==> config.mk <==
export PLATFORM = ihp-sg13g2
export DESIGN_NAME = lcd_snapshot_scanner
export DESIGN_NICKNAME = d
export VERILOG_FILES = /design/src/rtl/lcd_pkg.sv /design/src/rtl/lcd_snapshot_scanner_refresh_tick_gen.sv /design/src/rtl/lcd_snapshot_scanner.sv
export SDC_FILE = /design/constraint.sdc
export NUM_CORES = 1
export LEC_CHECK = 0
export BUFFER_PORTS_ARGS = -buffer_cell sg13g2_buf_2
export CAP_MARGIN = 25
export CORE_ASPECT_RATIO = 1.1
export CORE_MARGIN = 20
export CORE_UTILIZATION = 40
export CTS_CLUSTER_DIAMETER = 150
export DETAILED_ROUTE_END_ITERATION = 12
export SLEW_MARGIN = 15
export SYNTH_ARGS = -nofsm -noshare
export SYNTH_HDL_FRONTEND = slang
export SYNTH_HIERARCHICAL = 1
export SYNTH_SLANG_ARGS = --single-unit
==> constraint.sdc <==
create_clock -name iCLK -period 2.9 [get_ports iCLK]
set_input_delay 0.435 -clock iCLK [delete_from_list [all_inputs] [get_ports iCLK]]
set_output_delay 0.435 -clock iCLK [all_outputs]
set_load 0.03 [all_outputs]
==> src/rtl/lcd_pkg.sv <==
// lcd_pkg: shared constants and FSM encoding for the LCD snapshot scanner
package lcd_pkg;
  localparam int NUM_SLOTS = 12;
  localparam int ADDR_W = 4;
  localparam logic [7:0] TIMEOUT_MARK = 8'hEE;
  typedef enum logic [2:0] {S_IDLE, S_REQ, S_WAIT, S_NEXT, S_COMMIT} state_t;
endpackage

==> src/rtl/lcd_snapshot_scanner_refresh_tick_gen.sv <==
// refresh_tick_gen: free-running modulo counter producing a one-cycle refresh tick
module refresh_tick_gen #(
  parameter int REFRESH_CYCLES = 5_000_000
) (
  input  logic iCLK,
  input  logic iRST,
  output logic oTICK
);
  localparam int CW = $clog2(REFRESH_CYCLES);
  logic [CW-1:0] cnt_q, cnt_d;
  assign oTICK = cnt_q == CW'(REFRESH_CYCLES - 1);
  always_comb cnt_d = oTICK ? '0 : cnt_q + 1'b1;
  always_ff @(posedge iCLK) cnt_q <= iRST ? '0 : cnt_d;
endmodule

==> src/rtl/lcd_snapshot_scanner.sv <==
// lcd_snapshot_scanner: reads 12 slots into shadow registers and commits them atomically to the LCD bytes
module lcd_snapshot_scanner
  import lcd_pkg::*;
#(
  parameter int REFRESH_CYCLES = 5_000_000,
  parameter int RD_TIMEOUT = 16
) (
  input  logic              iCLK,
  input  logic              iRST,
  input  logic              iSTART,
  input  logic              iFREEZE,
  output logic              oRD_REQ,
  output logic [ADDR_W-1:0] oRD_ADDR,
  input  logic [7:0]        iRD_DATA,
  input  logic              iRD_VALID,
  output logic [7:0]        d0x0, d0x1, d0x2, d0x3, d0x4, d0x5,
  output logic [7:0]        d1x0, d1x1, d1x2, d1x3, d1x4, d1x5,
  output logic              oBUSY,
  output logic              oFRAME_DONE,
  output logic              oERR
);
  localparam int TW = $clog2(RD_TIMEOUT + 1);
  state_t state_q, state_d;
  logic [ADDR_W-1:0] idx_q, idx_d;
  logic [TW-1:0] to_q, to_d;
  logic [7:0] shadow_q [NUM_SLOTS];
  logic [7:0] shadow_d [NUM_SLOTS];
  logic [7:0] disp_q [NUM_SLOTS];
  logic [7:0] disp_d [NUM_SLOTS];
  logic done_q, done_d, err_q, err_d, tick;

  refresh_tick_gen #(.REFRESH_CYCLES(REFRESH_CYCLES)) u_tick (
    .iCLK(iCLK), .iRST(iRST), .oTICK(tick)
  );

  always_comb begin
    state_d = state_q;
    idx_d = idx_q;
    to_d = to_q;
    shadow_d = shadow_q;
    disp_d = disp_q;
    err_d = err_q;
    done_d = 1'b0;
    case (state_q)
      S_IDLE: if ((tick || iSTART) && !iFREEZE) begin
        idx_d = '0;
        state_d = S_REQ;
        err_d = iSTART ? 1'b0 : err_q;
      end
      S_REQ: begin
        to_d = '0;
        state_d = S_WAIT;
      end
      S_WAIT: if (iRD_VALID) begin
        shadow_d[idx_q] = iRD_DATA;
        state_d = S_NEXT;
      end else if (to_q == TW'(RD_TIMEOUT - 1)) begin
        shadow_d[idx_q] = TIMEOUT_MARK;
        err_d = 1'b1;
        state_d = S_NEXT;
      end else begin
        to_d = to_q + 1'b1;
      end
      S_NEXT: begin
        idx_d = (idx_q == ADDR_W'(NUM_SLOTS - 1)) ? idx_q : idx_q + 1'b1;
        state_d = (idx_q == ADDR_W'(NUM_SLOTS - 1)) ? S_COMMIT : S_REQ;
      end
      S_COMMIT: begin
        // a frozen display keeps the previous frame; the collected data is dropped
        disp_d = iFREEZE ? disp_q : shadow_q;
        done_d = !iFREEZE;
        state_d = S_IDLE;
      end
      default: state_d = S_IDLE;
    endcase
  end

  always_ff @(posedge iCLK) begin
    if (iRST) begin
      state_q <= S_IDLE;
      idx_q <= '0;
      to_q <= '0;
      shadow_q <= '{default: '0};
      disp_q <= '{default: '0};
      done_q <= 1'b0;
      err_q <= 1'b0;
    end else begin
      state_q <= state_d;
      idx_q <= idx_d;
      to_q <= to_d;
      shadow_q <= shadow_d;
      disp_q <= disp_d;
      done_q <= done_d;
      err_q <= err_d;
    end
  end

  assign oRD_REQ = state_q == S_REQ;
  assign oRD_ADDR = idx_q;
  assign oBUSY = state_q != S_IDLE;
  assign oFRAME_DONE = done_q;
  assign oERR = err_q;
  assign d0x0 = disp_q[0];
  assign d0x1 = disp_q[1];
  assign d0x2 = disp_q[2];
  assign d0x3 = disp_q[3];
  assign d0x4 = disp_q[4];
  assign d0x5 = disp_q[5];
  assign d1x0 = disp_q[6];
  assign d1x1 = disp_q[7];
  assign d1x2 = disp_q[8];
  assign d1x3 = disp_q[9];
  assign d1x4 = disp_q[10];
  assign d1x5 = disp_q[11];
endmodule

* Yosys cells after proc, flatten, opt, wreduce, memory -nomap -nowiden *
Cells that the tools add are included.

storage, ports and cells
  flip-flop bits (word level) = 229
  bits in latches = 0
  bits in writable memories = 0
  bits in read-only memories = 0
  input port bits = 13
  output and inout port bits = 104
  word-level logic and storage cells = 94
  memories kept = 0

cells by class
  add/sub/neg operators = 3
  multiply operators = 0
  div/mod/pow operators = 0
  order comparisons = 2
  eq/ne operators = 14
  shift operators = 0
  muxes and demuxes = 21
  bitwise operators = 6
  reduce and logical (&&, ||, !) cells = 18

operators by type and width
  cell                                                 number
  two-way mux 96 bit                                   2
  bitwise mux 96 bit                                   1
  bitwise OR 72 bit                                    1
  demux 8 bit (select 4 bit)                           1
  bitwise AND 24 bit                                   1
  inverter 24 bit                                      1
  adder 23 x 1 -> 23 bit (second input constant)       1
  == test 23 bit (second input constant)               1
  two-way mux 3 bit                                    4
  != test 2 bit (second input constant)                6
  one-hot mux 3 bit (4 select lines)                   1
  two-way mux 5 bit                                    2
  one-hot mux 5 bit (2 select lines)                   1
  two-way mux 4 bit                                    2
  two-way mux 8 bit                                    1
  one-hot mux 4 bit (2 select lines)                   1
  nonzero test 2 bit                                   4
  == test 3 x 2 -> 1 bit (second input constant)       2
  AND reduction 2 bit                                  3
  AND reduction 3 bit                                  2
  adder 5 x 1 -> 5 bit (second input constant)         1
  == test 5 x 4 -> 1 bit (second input constant)       1
  >= comparator 5 bit (second input constant)          1
  < comparator 5 x 1 -> 1 bit (second input constant)  1
  other kinds (16)                                     22

* Longest topological paths before layout *
Gate-level depths: netlist of the first run.

  depth after elaboration = 9
  mapped depth = 9

* By module *
The synthesis of the first run kept the hierarchy.

by module, submodules not included
  module                times used  cells an instance  area each (um^2)  seq. area each (um^2)
  lcd_snapshot_scanner  1           886                17147.9           10091.7
  refresh_tick_gen      1           124                2244.4            1126.7

* Worst setup path after synthesis of the first run *
OpenSTA, ideal clock, no wires.

  path type = reg-to-reg
  from = register u_tick.cnt_q[1]
  to = register state_q[2]
  library setup time = 120 ps
  arrival = 1387 ps
  required time = 2780 ps
  path slack = 1393 ps
  cell stages (with the launch flop) = 10
  period minus slack after synthesis = 1507 ps
  cells stage by stage = dfrbpq_1 > and4_1 > buf_2 > and3_2 > and4_1 > buf_4 > or2_1 > nand2_1 > a221oi_1 > and4_1

between the ends
  longest elaborated chain between the ends = 5

RTL lines
  what                                  RTL line                                     RTL
  start, declared                       lcd_snapshot_scanner_refresh_tick_gen.sv:10  logic [CW-1:0] cnt_q, cnt_d;
  start signal, assigned                lcd_snapshot_scanner_refresh_tick_gen.sv:13  always_ff @(posedge iCLK) cnt_q <= iRST ? '0 : cnt_d;
  == test 23 bit                        lcd_snapshot_scanner_refresh_tick_gen.sv:11  assign oTICK = cnt_q == CW'(REFRESH_CYCLES - 1);
  net tick                              lcd_snapshot_scanner.sv:30                   logic done_q, done_d, err_q, err_d, tick;
  logical OR 1 bit                      lcd_snapshot_scanner.sv:45                   S_IDLE: if ((tick || iSTART) && !iFREEZE) begin
  logical AND 1 bit                     lcd_snapshot_scanner.sv:45
  != test 2 bit (no source line)        --
  AND reduction 2 bit (no source line)  --
  end signal, assigned                  lcd_snapshot_scanner.sv:88                   state_q <= state_d;
  end, declared                         lcd_snapshot_scanner.sv:23                   state_t state_q, state_d;

The timed path passes the listed nets, and every way through them passes these cells.
A chain may end at the register's enable or synchronous reset.

* Worst setup path after layout of the first run *
Ends and elaborated chain as after synthesis.

==> flow_metrics.tcl, run 1 <==
set metrics [dict create \
    ys_ff_latch 229 \
    ys_types 40 \
    ir_drop_uv 5810 \
    antennaDiodeCount 0 \
    yosys.area.top_type "dfrbpq_1" \
    drive_gt1_share_pct 12.6 \
    clockBufferDepth 3 \
    avgRoutedWirePerCell_um 25.1 \
    drv_fanout 0 \
    h-tree-depth 3 \
    viasPerCell 5.36 \
    crit_path_end "state_q[2]" \
    fin_setup_tns_ps 0 \
    io_buffers 116 \
    cts_made_buffers 38 \
    cts_tree "built" \
    worstMarginPinSlew_ps 570 \
    fp.coreArea_mm2 0.0476 \
    drc_errors 0 \
    endpoint_kind "register" \
    dpl.hpwl_um 26600 \
    vias 7495 \
    synth_seq_area_share_pct 57.9 \
    synth_commonest_cells "229 x dfrbpq_1, 216 x nand2_1, 109 x a21oi_1" \
    worstSetupStartpoint "u_tick/cnt_q[1]" \
    metal2_length_um 19300 \
    grt_overflow_total 0 \
    grt_pass1_vias 7998 \
    nets 1409 \
    seq_area_mm2 0.0112 \
    ff2ff_path_depth 7 \
    crit_cells 7 \
    synth_xor_area_share_pct 0.973 \
    clkLatencyLatePin_ps 290 \
    antenna_found_initial 0 \
    crit_buf_inv 0 \
    dr.pass1.iters 4 \
    required_ps 3070 \
    slowest_delay_ps 300 \
    root_buffer "buf_8" \
    fill_cells 2750 \
    synth-simple-area-share_pct 19.4 \
    power_density_mw_per_mm2 312 \
    r2r-start "u_tick/cnt_q[1]" \
    synth_most_common_cell "dfrbpq_1" \
    io_pins 117 \
    critPathMaxFanout 8 \
    grtUsageTotal_pct 6.83 \
    metal4_length_um 346 \
    cts_resized 0 \
    yosysWarnings 4 \
    area_growth_pct 20.4 \
    ff2ff_setup_slack_ps 1190 \
    first_iter_violations 287 \
    path_common_cell "and4_1" \
    whs_ps 285 \
    r2r-end "state_q[2]" \
    syn_avg_cell_area_um2 19.2 \
    hold_buffers 0 \
    die_w_um 250 \
    rsz0062_at_grt "no" \
    postRouteAntennaNets 0 \
    synth_area_mm2 0.0194 \
    fin_crit_sh_pct 59.1 \
    maxCapViolations 0 \
    wl_metal3_um 15400 \
    tap_cells 0 \
    hold_class "register to register" \
    multi_input_area_mm2 0.00702 \
    fin_skew_ps 10.3 \
    synthCells 1010 \
    synth_area_leaders "dfrbpq_1 58%, mux2_1 9.1%, nand2_1 8.1%, a21oi_1 5.1%, nor2b_1 4.8%" \
    wl_um 35100 \
    synthDominantCellAreaShare_pct 57.9 \
    initial_core_util_pct 40.8 \
    clock_sinks 229 \
    path_delay_family "simple AND/OR/NAND/NOR gates" \
    outcome "complete, no violations" \
    path_clk_slew_ps 30 \
    max_freq_mhz 584 \
    synth_comb_area_leader "simple AND/OR/NAND/NOR gates" \
    die_h_um 271 \
    slew_headroom_pct 77.3 \
    crit_arrival_ps 1880 \
    slowest_stage "and4_1" \
    hold_viol 0 \
    ys.flop_type "dfrbpq_1" \
    grt_pass1_wl_um 53900 \
    setup_violations 0 \
    rows 60 \
    critPathLaunchType "register" \
    slew_violations 0 \
    cts_setup_buffers 0 \
    leakage_uw 1.63 \
    crit_chain "and4_1 -> and3_2 -> and4_1 -> or2_1 -> nand2_1 -> a221oi_1 -> and4_1" \
    place_congestion 0.486 \
    grt_start_max_net_pins 9 \
    synth_compound_area_share_pct 6.73 \
    path_class "register to register" \
    die_area_mm2 0.0677 \
    min_period_ps 1710 \
    synth_mux_area_share_pct 9.08 \
]
layout make-up:
class	instances	area share [%]
sequential	229	48.1
timing repair buffer	203	7.21
multi-input combinational	682	30.1
clock buffer	42	7.23
inverter	13	0.303
tie	229	7.12
cell usage in the layout, fill, tap and decap left out, types with 10 or more instances in the layout:
master,instances
nor2_1,11
mux2_1,97
inv_1,13
nor3_1,18
nor3_2,11
dfrbpq_1,229
buf_8,10
nand2_1,216
nand3_1,17
buf_16,32
buf_1,87
a221oi_1,11
buf_2,116
a21oi_1,109
and2_1,13
tiehi,229
o21ai_1,13
nor2b_1,103
how the worst min path moves through the flow:
| stage | startpoint | end | slack [ps] | depth (start not counted) |
|---|---|---|---|---|
| final | shadow_q[62] | d0x4[6] | 280 | 2 |
| after global routing | shadow_q[43] | d1x0[3] | 290 | 2 |
| after CTS | shadow_q[43] | d1x0[3] | 280 | 2 |
| after detailed placement | shadow_q[43] | d1x0[3] | 280 | 2 |
| after global placement | shadow_q[49] | d0x5[1] | 280 | 2 |
| after floorplan | shadow_q[15] | d1x4[7] | 270 | 2 |
metrics by stage:
stage | cell area, um^2 | worst slack, ps | total power, uW | utilization, % | std cells
2_1_floorplan | 21000 | 1390 | 4470 | - | 1237
3_3_place_gp | 21700 | 1040 | 4510 | 45.5 | 1356
4_1_cts | 23300 | 1150 | 7320 | 49.1 | 1398
3_5_place_dp | 21700 | 997 | 4510 | 45.5 | 1356
6_report | 23300 | 1190 | 7280 | 49.1 | 1398
5_1_grt | 23300 | 1020 | 7440 | 49.1 | 1398
power by group:
part / switching, uW / total, uW / internal, uW
Sequential: 8.49 / 4310 / 4300
Combinational: 131 / 173 / 42.0
Clock: 943 / 2800 / 1850
cells by family after synthesis:
family,after synthesis
flops,229
xor+xnor,13
other cells,2
buf+inv,97
compound gates,136
mux,97
simple gates,436
state kept, by name (all words and copies together) (netlist names):
| signal | count |
|---|---|
| d0x5 | 8 |
| d0x3 | 8 |
| oRD_ADDR | 4 |
| d1x1 | 8 |
| oFRAME_DONE | 1 |
| to_q | 5 |
| d0x1 | 8 |
| d1x4 | 8 |
| d0x0 | 8 |
| d1x2 | 8 |
| oERR | 1 |
| d0x4 | 8 |
| d0x2 | 8 |
| shadow_q | 96 |
| state_q | 3 |
| d1x3 | 8 |
| u_tick/cnt_q | 23 |
| d1x0 | 8 |
| d1x5 | 8 |
worst min-delay path, cell delays in order (launching register included):
cell      delay [ps]
dfrbpq_1         170
nand2_1           30
a21oi_1           50
per-layer routing:
layer / vias to the layer above / global-route usage, % / part of all wire (%)
Metal5: - / 0 / 0
Metal4: 0 / 0 / 0.99
Metal3: 69 / 10.9 / 44
Metal2: 3320 / 17.1 / 55
Metal1: 4106 / - / -
Power figures use the tool's default switching activity.
==> run 2, diff against run 1 <==
==> constraint.sdc (replaced) <==
create_clock -name iCLK -period 1.75 [get_ports iCLK]
set_input_delay 0.2625 -clock iCLK [delete_from_list [all_inputs] [get_ports iCLK]]
set_output_delay 0.2625 -clock iCLK [all_outputs]
set_load 0.03 [all_outputs]
==> flow_metrics.tcl, run 2 (synthesis results as in run 1) <==
set metrics [dict create \
    endpoint_kind "register" \
    slowest_delay_ps 260 \
    dp.cells 1370 \
    fin_setup_tns_ps 0 \
    dpl.hpwl_um 27300 \
    rows 60 \
    fin_crit_sh_pct 91.3 \
    slew_violations 0 \
    first_iter_violations 255 \
    die_w_um 250 \
    fill_cells 2731 \
    avgRoutedWirePerCell_um 25.0 \
    cts_tree "built" \
    ir_drop_uv 15600 \
    final_util_pct 49.4 \
    hold_class "primary input to register" \
    largest_reg_flops 96 \
    h-tree-depth 3 \
    die_h_um 271 \
    metal2_length_um 19800 \
    initial_core_util_pct 40.8 \
    top_regs "shadow_q: 96 flops, u_tick/cnt_q: 23 flops" \
    setup_violations 0 \
    grt_overflow_total 0 \
    pre_cts_ws_ps 155 \
    rsz0062_at_grt "no" \
    place_congestion 0.499 \
    fin_cells 1412 \
    grtUsageTotal_pct 6.87 \
    crit_chain "and4_1 -> and3_2 -> and4_1 -> or2_1 -> nand2_1 -> a221oi_1 -> and4_1" \
    required_ps 1920 \
    path_class "register to register" \
    grt_pass1_wl_um 54300 \
    power_density_mw_per_mm2 513 \
    cts_made_buffers 38 \
    area_growth_pct 21.1 \
    clkLatencyLatePin_ps 290 \
    vias 7442 \
    critPathMaxFanout 7 \
    wl_metal3_um 15000 \
    path_delay_family "simple AND/OR/NAND/NOR gates" \
    slew_headroom_pct 82.7 \
    drv_fanout 0 \
    path_clk_slew_ps 30 \
    die_area_mm2 0.0677 \
    critPathLaunchType "register" \
    drive_gt1_share_pct 13.4 \
    fp.coreArea_mm2 0.0476 \
    crit_buf_inv 0 \
    crit_arrival_ps 1770 \
    slowest_stage "and4_1" \
    cts_setup_buffers 0 \
    min_period_ps 1600 \
    dr.pass1.iters 4 \
    fin_skew_ps 6.83 \
    io_buffers 116 \
    max_freq_mhz 626 \
    io_pins 117 \
    clockBufferDepth 3 \
    grt_pass1_vias 7938 \
    worst_slack_ps 153 \
    path_common_cell "and4_1" \
    clock_sinks 229 \
    wl_um 35200 \
    hold_viol 0 \
    grt_start_max_net_pins 9 \
    viasPerCell 5.27 \
    postRouteAntennaNets 0 \
    cts_resized 0 \
    tap_cells 0 \
    nets 1423 \
    metal4_length_um 375 \
    hold_buffers 0 \
    finalPower_uw 12100 \
    worstMarginPinSlew_ps 433 \
    maxCapViolations 0 \
    antennaDiodeCount 0 \
    regMostFlops "shadow_q" \
    outcome "complete, no violations" \
    leakage_uw 1.62 \
    drc_errors 0 \
    root_buffer "buf_8" \
    antenna_found_initial 0 \
    layout_common_cells "229 x dfrbpq_1, 229 x tiehi, 216 x nand2_1, 127 x buf_2, 109 x a21oi_1" \
]
run 2: cell count changes in the layout (fill, tap and decap cells not counted), sizes merged:
cell / change
buf: +14
run 2: area by class of cell:
class / count / area [um^2] / share of cell area (%)
Multi-Input combinational cell: 682 / 7020 / 29.9
Sequential cell: 229 / 11200 / 47.8
Clock buffer: 42 / 1690 / 7.18
Tie cell: 229 / 1660 / 7.08
Inverter: 13 / 70.8 / 0.301
Timing Repair Buffer: 217 / 1830 / 7.79
run 2: path summary, 6_finish.rpt:
path              cells after the start             from  slack [ps]    endpoint
setup / recovery                      7  u_tick/cnt_q[1]         150  state_q[2]
hold / removal                        4           iSTART         270        oERR
setup reg to reg                      7  u_tick/cnt_q[1]         150  state_q[2]
hold reg to reg                       2     shadow_q[28]         280     d1x2[4]
run 2: worst register-to-register path, delay by kind of cell (launching register included):
family	cells	stage delay, ps
AO/OA/AOI/OAI	1	180
flip-flops	1	210
AND/OR/NAND/NOR	6	1090
run 2: metal layers:
layer	global-route usage (%)	part of all wire (%)
Metal3	10.6	43
Metal4	0	1.1
Metal2	17.6	56
Metal5	0	0.017
run 2: stage by stage:
stage          area [um^2]  hold WS [ps]
2_1_floorplan        21000           271
3_3_place_gp         21800           280
3_5_place_dp         21800           281
4_1_cts              23500           259
5_1_grt              23500           277
6_report             23500           272
run 2: where the power goes:
part / switching [uW] / total [uW] / internal (uW)
clock network: 1550 / 4620 / 3070
registers: 16.0 / 7140 / 7120
logic: 215 / 291 / 75.5
